===== src/rtl/debounce_edge_detector_pkg.sv =====
// Shared types for the debounce / edge detector block.
// Holds the 2-bit FSM state encoding used by debounce_edge_detector.
package debounce_edge_detector_pkg;

    typedef enum logic [1:0] {
        IDLE_LOW     = 2'b00,
        CONFIRM_HIGH = 2'b01,
        IDLE_HIGH    = 2'b10,
        CONFIRM_LOW  = 2'b11
    } state_t;

endpackage


===== src/rtl/synchronizer.sv =====
// Multi-flop synchronizer chain for an asynchronous single-bit level.
// Output is the last flop of a STAGES-deep shift chain.
module synchronizer #(
    parameter int STAGES = 2
) (
    input  logic clock,
    input  logic reset,
    input  logic d,
    output logic q
);

    logic [STAGES-1:0] chain;

    always_ff @(posedge clock) begin
        if (reset) begin
            chain <= '0;
        end else begin
            chain <= {chain[STAGES-2:0], d};
        end
    end

    assign q = chain[STAGES-1];

endmodule


===== src/rtl/debounce_edge_detector.sv =====
// Debounced level plus one-cycle rising/falling pulses from a raw input.
// Optional rejected-glitch counter: DEBOUNCE_EDGE_DETECTOR_GLITCH_COUNT_EN.
module debounce_edge_detector
    import debounce_edge_detector_pkg::*;
#(
    parameter int SYNC_STAGES     = 2,
    parameter int DEBOUNCE_CYCLES = 4,
    parameter int COUNT_WIDTH     = 8
) (
    input  logic                   clock,
    input  logic                   reset,
    input  logic                   data_in,
    output logic                   stable,
    output logic                   rising,
    output logic                   falling,
    output logic [COUNT_WIDTH-1:0] glitch_count
);

    localparam int CW = $clog2(DEBOUNCE_CYCLES + 1);
    localparam logic [CW-1:0] TARGET = CW'(DEBOUNCE_CYCLES);
    localparam logic [CW-1:0] ONE    = CW'(1);

    logic          sample;
    state_t        state;
    logic [CW-1:0] cnt;

    synchronizer #(
        .STAGES(SYNC_STAGES)
    ) u_sync (
        .clock(clock),
        .reset(reset),
        .d    (data_in),
        .q    (sample)
    );

    always_ff @(posedge clock) begin
        if (reset) begin
            state   <= IDLE_LOW;
            cnt     <= '0;
            stable  <= 1'b0;
            rising  <= 1'b0;
            falling <= 1'b0;
        end else begin
            rising  <= 1'b0;
            falling <= 1'b0;
            unique case (state)
                IDLE_LOW: begin
                    if (sample) begin
                        if (DEBOUNCE_CYCLES == 1) begin
                            state  <= IDLE_HIGH;
                            stable <= 1'b1;
                            rising <= 1'b1;
                        end else begin
                            state <= CONFIRM_HIGH;
                            cnt   <= ONE;
                        end
                    end
                end
                CONFIRM_HIGH: begin
                    // A full run has been seen; accept at this edge.
                    if (cnt == TARGET) begin
                        state  <= IDLE_HIGH;
                        cnt    <= '0;
                        stable <= 1'b1;
                        rising <= 1'b1;
                    end else if (sample) begin
                        cnt <= cnt + ONE;
                    end else begin
                        state <= IDLE_LOW;
                        cnt   <= '0;
                    end
                end
                IDLE_HIGH: begin
                    if (!sample) begin
                        if (DEBOUNCE_CYCLES == 1) begin
                            state   <= IDLE_LOW;
                            stable  <= 1'b0;
                            falling <= 1'b1;
                        end else begin
                            state <= CONFIRM_LOW;
                            cnt   <= ONE;
                        end
                    end
                end
                CONFIRM_LOW: begin
                    if (cnt == TARGET) begin
                        state   <= IDLE_LOW;
                        cnt     <= '0;
                        stable  <= 1'b0;
                        falling <= 1'b1;
                    end else if (!sample) begin
                        cnt <= cnt + ONE;
                    end else begin
                        state <= IDLE_HIGH;
                        cnt   <= '0;
                    end
                end
            endcase
        end
    end

`ifdef DEBOUNCE_EDGE_DETECTOR_GLITCH_COUNT_EN
    logic                   reject;
    logic [COUNT_WIDTH-1:0] gcnt;

    assign reject = (cnt != TARGET) &&
                    (((state == CONFIRM_HIGH) && !sample) ||
                     ((state == CONFIRM_LOW) && sample));

    always_ff @(posedge clock) begin
        if (reset) begin
            gcnt <= '0;
        end else if (reject && (gcnt != '1)) begin
            gcnt <= gcnt + COUNT_WIDTH'(1);
        end
    end

    assign glitch_count = gcnt;
`else
    assign glitch_count = '0;
`endif

endmodule


===== config.mk =====
export PLATFORM = ihp-sg13g2
export DESIGN_NAME = debounce_edge_detector
export DESIGN_NICKNAME = d
export VERILOG_FILES = /design/src/rtl/debounce_edge_detector_pkg.sv /design/src/rtl/synchronizer.sv /design/src/rtl/debounce_edge_detector.sv
export SDC_FILE = /design/constraint.sdc
export NUM_CORES = 1
export LEC_CHECK = 0
export BUFFER_PORTS_ARGS = -buffer_cell sg13g2_buf_2
export CAP_MARGIN = 15
export CORE_AREA = 20 20 83 86
export CTS_CLUSTER_DIAMETER = 120
export CTS_CLUSTER_SIZE = 8
export DETAILED_ROUTE_END_ITERATION = 10
export DIE_AREA = 0 0 103 106
export GPL_ROUTABILITY_DRIVEN = 0
export PLACE_DENSITY = 0.42
export SLEW_MARGIN = 20
export SYNTH_ARGS = -nofsm -noshare
export SYNTH_HDL_FRONTEND = slang
export SYNTH_SLANG_ARGS = --single-unit
export TNS_END_PERCENT = 5

===== constraint.sdc =====
create_clock -name clock -period 1.2 [get_ports clock]
set_clock_uncertainty 0.05 [all_clocks]
set_input_delay 0.18 -clock clock [delete_from_list [all_inputs] [get_ports clock]]
set_output_delay 0.18 -clock clock [all_outputs]
set_load 0.03 [all_outputs]

==> reports/qor.yml, run 1 <==
power:
  combPwrFrac: 0.059
  power_leakage_nw: 173
  ir_drop_v: 0.00190
  pwr_density_cell_nw_per_um2: 595
  sw_frac_of_total: 0.155
  p_clk_frac: 0.188
  switchingPower_mw: 0.0942
  internal_power_mw: 0.513
  seqPwrFrac: 0.753
critical_path:
  r2r_cells: 3
  cp_top_family: "XOR/XNOR gates"
  critical_path_class: "flip-flop to flip-flop"
  startpoint_type: "flip-flop"
  max_stage_delay_ns: 0.25
  worstPathRequired_ns: 1.19
  crit_fanout: 6
  path_depth: 3
  worstPathCellList: "xor2_1 -> mux2_1 -> o21ai_1"
  crit_buf_inv: 0
  cp_slowest_cell: "xor2_1"
  arrival_ns: 0.94
  endpoint_kind: "flip-flop"
timing:
  fmax_mhz: 1050
  relSlewSlack: 0.907
  slew_violations: 0
  worst_pin_slew_ns: 0.232
  hold_viol: 0
  setup_ws_ns: 0.246
  rsz0062_at_grt: "no"
  setup_violations: 0
  tns_ns: 0
  fin_crit_sh: 0.795
  drv_fanout: 0
  fin_crit_ns: 0.954
  whs_ns: 0.115
placed_design:
  place_hpwl_um: 1000
  pre_cts_slack_ns: 0.265
  dpl_cell_area_um2: 992
  portBuffers: 5
finish:
  syn_to_final_growth_pct: 15.6
  finalInstanceArea_um2: 1020
  n_antenna_cell: 0
  final_nets: 74
  layout-drive-gt1-share: 0.145
  fin_util: 0.270
logic_synthesis:
  yosysSeqAreaShare: 0.556
  ys_warn_count: 1
  synthDistinctLibCells: 22
  syn-cell-area_um2: 882
  synth_cells: 52
  ys.flop_type: "dfrbpq_1"
  synth.avg_cell_area_um2: 17.0
  ys_ff_latch: 10
clocking:
  tritoncts: "built"
  cts_sinks: 10
  postCtsSetupBuffers: 0
  htreeDepth: 1
  cts_resized: 0
  cts_buffers: 3
  cts_buffer_depth: 2
  path_clk_slew_ns: 0.05
  clk_latency_ns: 0.16
  cts.hold.buffers_added: 0
  ctsRootBufferMaster: "buf_2"
die:
  chipHeight_um: 106
  rows: 16
  io_pins: 14
  core_um2: 3770
  start_util: 0.234
  die_w_um: 103
  die-area_um2: 10900
  taps: 0
detailed_routing:
  dr_wl_metal4_um: 5
  firstDrtPassIters: 4
  routedWlPerCell_um: 17.8
  drtAntennaViolNets: 0
  drt-total-wl_um: 1230
  drtIter0Drc: 42
  metal3_length_um: 643
  post_drt_via_cell_ratio: 4.84
  remaining_drc_errors: 0
  detailroute.via_count: 334
  metal2Wirelength_um: 580
status:
  outcome: "complete, no violations"
global_routing:
  antenna_found_initial: 0
  grt.overflow.total: 0
  grt_pass1_wl_um: 2070
  grt_pass1_vias: 346
  grt_util_all_layers: 0.0189
  grt_max_degree: 8
job:
  cap_violations: 0
min_path:
  worstHoldPathType: "primary input to flip-flop"
  hold_depth: 2
layout make-up:
class	count	area, um2
Clock buffer	3	27.2
Fill cell	267	2750
Inverter	3	16.3
Multi-Input combinational cell	29	303
Sequential cell	10	490
Tie cell	18	131
Timing Repair Buffer	6	52.6
flip-flops by register name (all words and copies together) (netlist names):
name,flops
stable,1
cnt,3
state,2
u_sync.chain,2
falling,1
rising,1
power by group through the flow:
stage / clock network, mW / registers (mW) / logic, mW
2_1_floorplan: 0 / 0.464 / 0.0332
3_3_place_gp: 0 / 0.464 / 0.0344
3_5_place_dp: 0 / 0.464 / 0.0344
4_1_cts: 0.124 / 0.456 / 0.0345
5_1_grt: 0.137 / 0.456 / 0.0403
6_report: 0.114 / 0.457 / 0.0358
layer usage:
metal,track usage,vias up,part of all wire
Metal5,0,-,0
Metal1,-,191,-
Metal4,0,0,0.0041
Metal2,0.0414,141,0.47
Metal3,0.0349,2,0.52
metrics by stage:
stage          power, mW  std cells
2_1_floorplan      0.497         68
3_3_place_gp       0.499         66
3_5_place_dp       0.499         66
4_1_cts            0.614         69
5_1_grt            0.633         69
6_report           0.607         69
worst paths after layout:
check                   from              end  slack (ns)
max                 state[1]           cnt[1]        0.25
min                    reset           stable        0.11
min reg2reg  u_sync.chain[0]  u_sync.chain[1]        0.22
max reg2reg         state[1]           cnt[1]        0.25
Yosys cell counts, types with 2 or more instances:
master	count	area (um2)
mux2_1	2	36.3
nor3_1	2	18.1
buf_1	8	58.1
inv_1	3	16.3
nand2_1	4	29.0
a21oi_1	2	18.1
nor2b_1	3	27.2
o21ai_1	5	45.4
dfrbpq_1	10	490
cell families after synthesis:
kind of cell           share of synthesized area
AND/OR/NAND/NOR                            0.198
buffers and inverters                     0.0844
flip-flops                                 0.556
AO/OA/AOI/OAI                             0.0720
XOR/XNOR                                  0.0329
multiplexers                              0.0412
other                                     0.0165
cell usage in the layout, fill, tap and decap left out, drive strengths merged:
cell type  instances
dfrbpq            10
tiehi             10
buf                9
tielo              8
o21ai              5
nand2              4
inv                3
nor2b              3
a21oi              2
nor3               2
mux2               2
or2                1
or3                1
nor2               1
xor2               1
xnor2              1
nand3              1
or4                1
nor4               1
nand2b             1
nand4              1
and3               1
Power figures use the tool's default switching activity.
==> run 2, diff against run 1 <==
- clock period: 1.2 -> 0.92 ns (I/O delays scaled with it)
==> run 2 against run 1 <==
  * Core utilization up 1.4 points
  * Sequential share of layout area decreased by 2.4 points
  * Maximum frequency grew 16%
  * Cell area increased by 5.2%
  * Via count rose by 8.7%
  * Cell count up 10%
  * First-iteration DRC count down 57%
==> reports/qor.yml, run 2 (synthesis results as in run 1) <==
status:
  outcome: "complete, no violations"
power:
  p_total_mw: 0.797  # +31%
  p_clk_frac: 0.188  # about the same
  switchingPower_mw: 0.126  # +34%
  sw_frac_of_total: 0.158  # +0.00278
  internal_power_mw: 0.671  # +31%
  seqPwrFrac: 0.745  # -0.008
  combPwrFrac: 0.067  # +0.008
  power_leakage_nw: 170  # -1.6%
  pwr_density_cell_nw_per_um2: 743  # +25%
  ir_drop_v: 0.00258  # +36%
critical_path:
  r2r_cells: 4  # +1
  r2r-end: "cnt[2]"
  critical_path_class: "flip-flop to flip-flop"
  startpoint_type: "flip-flop"
  crit_fanout: 4  # -2
  max_stage_delay_ns: 0.20  # -0.05 ns
  worstPathCellList: "xor2_1 -> buf_2 -> nand3_1 -> o21ai_1"
  rr_startpoint: "state[1]"
  cp_top_family: "flip-flops"
  worstPathRequired_ns: 0.90  # -0.29 ns
  r2r_setup_slack_ns: 0.1  # -0.15 ns
  endpoint_kind: "flip-flop"
  crit_buf_inv: 1  # +1
  path_depth: 4  # +1
  cp_slowest_cell: "dfrbpq_1"
  arrival_ns: 0.81  # -0.13 ns
timing:
  rsz0062_at_grt: "no"
  setup_ws_ns: 0.0973  # -0.149 ns
  whs_ns: 0.0732  # -0.0416 ns
  fin_crit_ns: 0.823  # -0.131 ns
  fin_crit_sh: 0.894  # +0.0993
  slew_violations: 0  # unchanged
  setup_violations: 0  # unchanged
  hold_viol: 0  # unchanged
  tns_ns: 0  # unchanged
  drv_fanout: 0  # unchanged
  fmax_mhz: 1220  # +16%
  relSlewSlack: 0.949  # +0.0413
  worst_pin_slew_ns: 0.128  # -0.104 ns
clocking:
  cts_buffers: 3  # unchanged
  tritoncts: "built"
  clk_latency_ns: 0.16  # about the same
  path_clk_slew_ns: 0.06  # about the same
  cts_buffer_depth: 2  # unchanged
  htreeDepth: 1  # unchanged
  cts_sinks: 10  # unchanged
  ctsRootBufferMaster: "buf_2"
  cts.hold.buffers_added: 0  # unchanged
detailed_routing:
  drtIter0Drc: 18  # -57%
  routedWlPerCell_um: 17.8  # about the same
  remaining_drc_errors: 0  # unchanged
  post_drt_via_cell_ratio: 4.78  # -1.3%
  drtAntennaViolNets: 0  # unchanged
  detailroute.via_count: 363  # +8.7%
  drt-total-wl_um: 1360  # +10%
  firstDrtPassIters: 4  # unchanged
placed_design:
  pre_cts_slack_ns: 0.0851  # -0.180 ns
  dpl_cell_area_um2: 1040  # +4.4%
  portBuffers: 5  # unchanged
  place_hpwl_um: 1110  # +11%
  placedCellCount: 72  # +9.1%
finish:
  final_cell_mix: "dfrbpq_1, tiehi, buf_2"
  seq_area_um2: 490  # unchanged
  stdcell_count: 76  # +10%
  num-fill-cells: 264  # -1.1%
  multi_input_area_um2: 303  # unchanged
  n_antenna_cell: 0  # unchanged
  syn_to_final_growth_pct: 21.6
  final_nets: 81  # +9.5%
  fin_util: 0.284  # +0.0139
  largest_reg_flops: 3  # unchanged
  layout-drive-gt1-share: 0.145  # -0.000191
  finalInstanceArea_um2: 1070  # +5.2%
  top_regs: "cnt (3), state (2), u_sync.chain (2)"
  regMostFlops: "cnt"
min_path:
  hold_depth: 2  # unchanged
  worstHoldPathType: "primary input to flip-flop"
  hp-start: "data_in"
  min_to: "u_sync.chain[0]"
die:
  core_um2: 3770  # unchanged
  start_util: 0.234  # unchanged
  rows: 16  # unchanged
  die_w_um: 103  # unchanged
  taps: 0  # unchanged
  chipHeight_um: 106  # unchanged
  die-area_um2: 10900  # unchanged
  io_pins: 14  # unchanged
global_routing:
  grt.overflow.total: 0  # unchanged
  antenna_found_initial: 0  # unchanged
  grt_util_all_layers: 0.0208  # +0.00193
  grt_pass1_vias: 401  # +16%
  grt_max_degree: 7  # -1
  grt_pass1_wl_um: 2280  # +10%
job:
  cap_violations: 0  # unchanged
[run 2: worst reg2reg max path, delay by kind of cell, from the launching register on]
| family | cells | stage delay, ns |
|---|---|---|
| flip-flops | 1 | 0.20 |
| XOR/XNOR | 1 | 0.15 |
| buffers and inverters | 1 | 0.13 |
| AO/OA/AOI/OAI | 1 | 0.09 |
| AND/OR/NAND/NOR | 1 | 0.08 |
[run 2: power groups by stage]
stage          Clock, mW  Sequential [mW]  Combinational (mW)
6_report           0.150            0.594              0.0535
5_1_grt            0.179            0.592              0.0601
2_1_floorplan          0            0.605              0.0434
3_5_place_dp           0            0.603              0.0499
3_3_place_gp           0            0.603              0.0496
4_1_cts            0.158            0.593              0.0501
[run 2: layout make-up]
class                           instances  share of cell area
Clock buffer                            3              0.0254
Inverter                                3              0.0152
Multi-Input combinational cell         29               0.283
Sequential cell                        10               0.457
Tie cell                               18               0.122
Timing Repair Buffer                   13              0.0981
[run 2: worst max path at each step]
stage	start	to
3_5_place_dp	state[1]	cnt[1]
6_report	state[1]	cnt[2]
2_1_floorplan	state[1]	cnt[1]
4_1_cts	state[1]	cnt[1]
3_3_place_gp	state[1]	cnt[1]
5_1_grt	state[1]	cnt[2]
[run 2: routing by layer]
metal   vias to the layer above  routed length (um)  global-route usage
Metal1                      205                   -                   -
Metal2                      152                 683              0.0492
Metal3                        6                 644              0.0359
Metal4                        0                  26                   0
Metal5                        -                   0                   0
[run 2: repair_timing]
item | in CTS | in global routing
setup buffers | 0 | 1
resized for setup | 0 | 1
endpoints found under the setup margin | 0 | 3
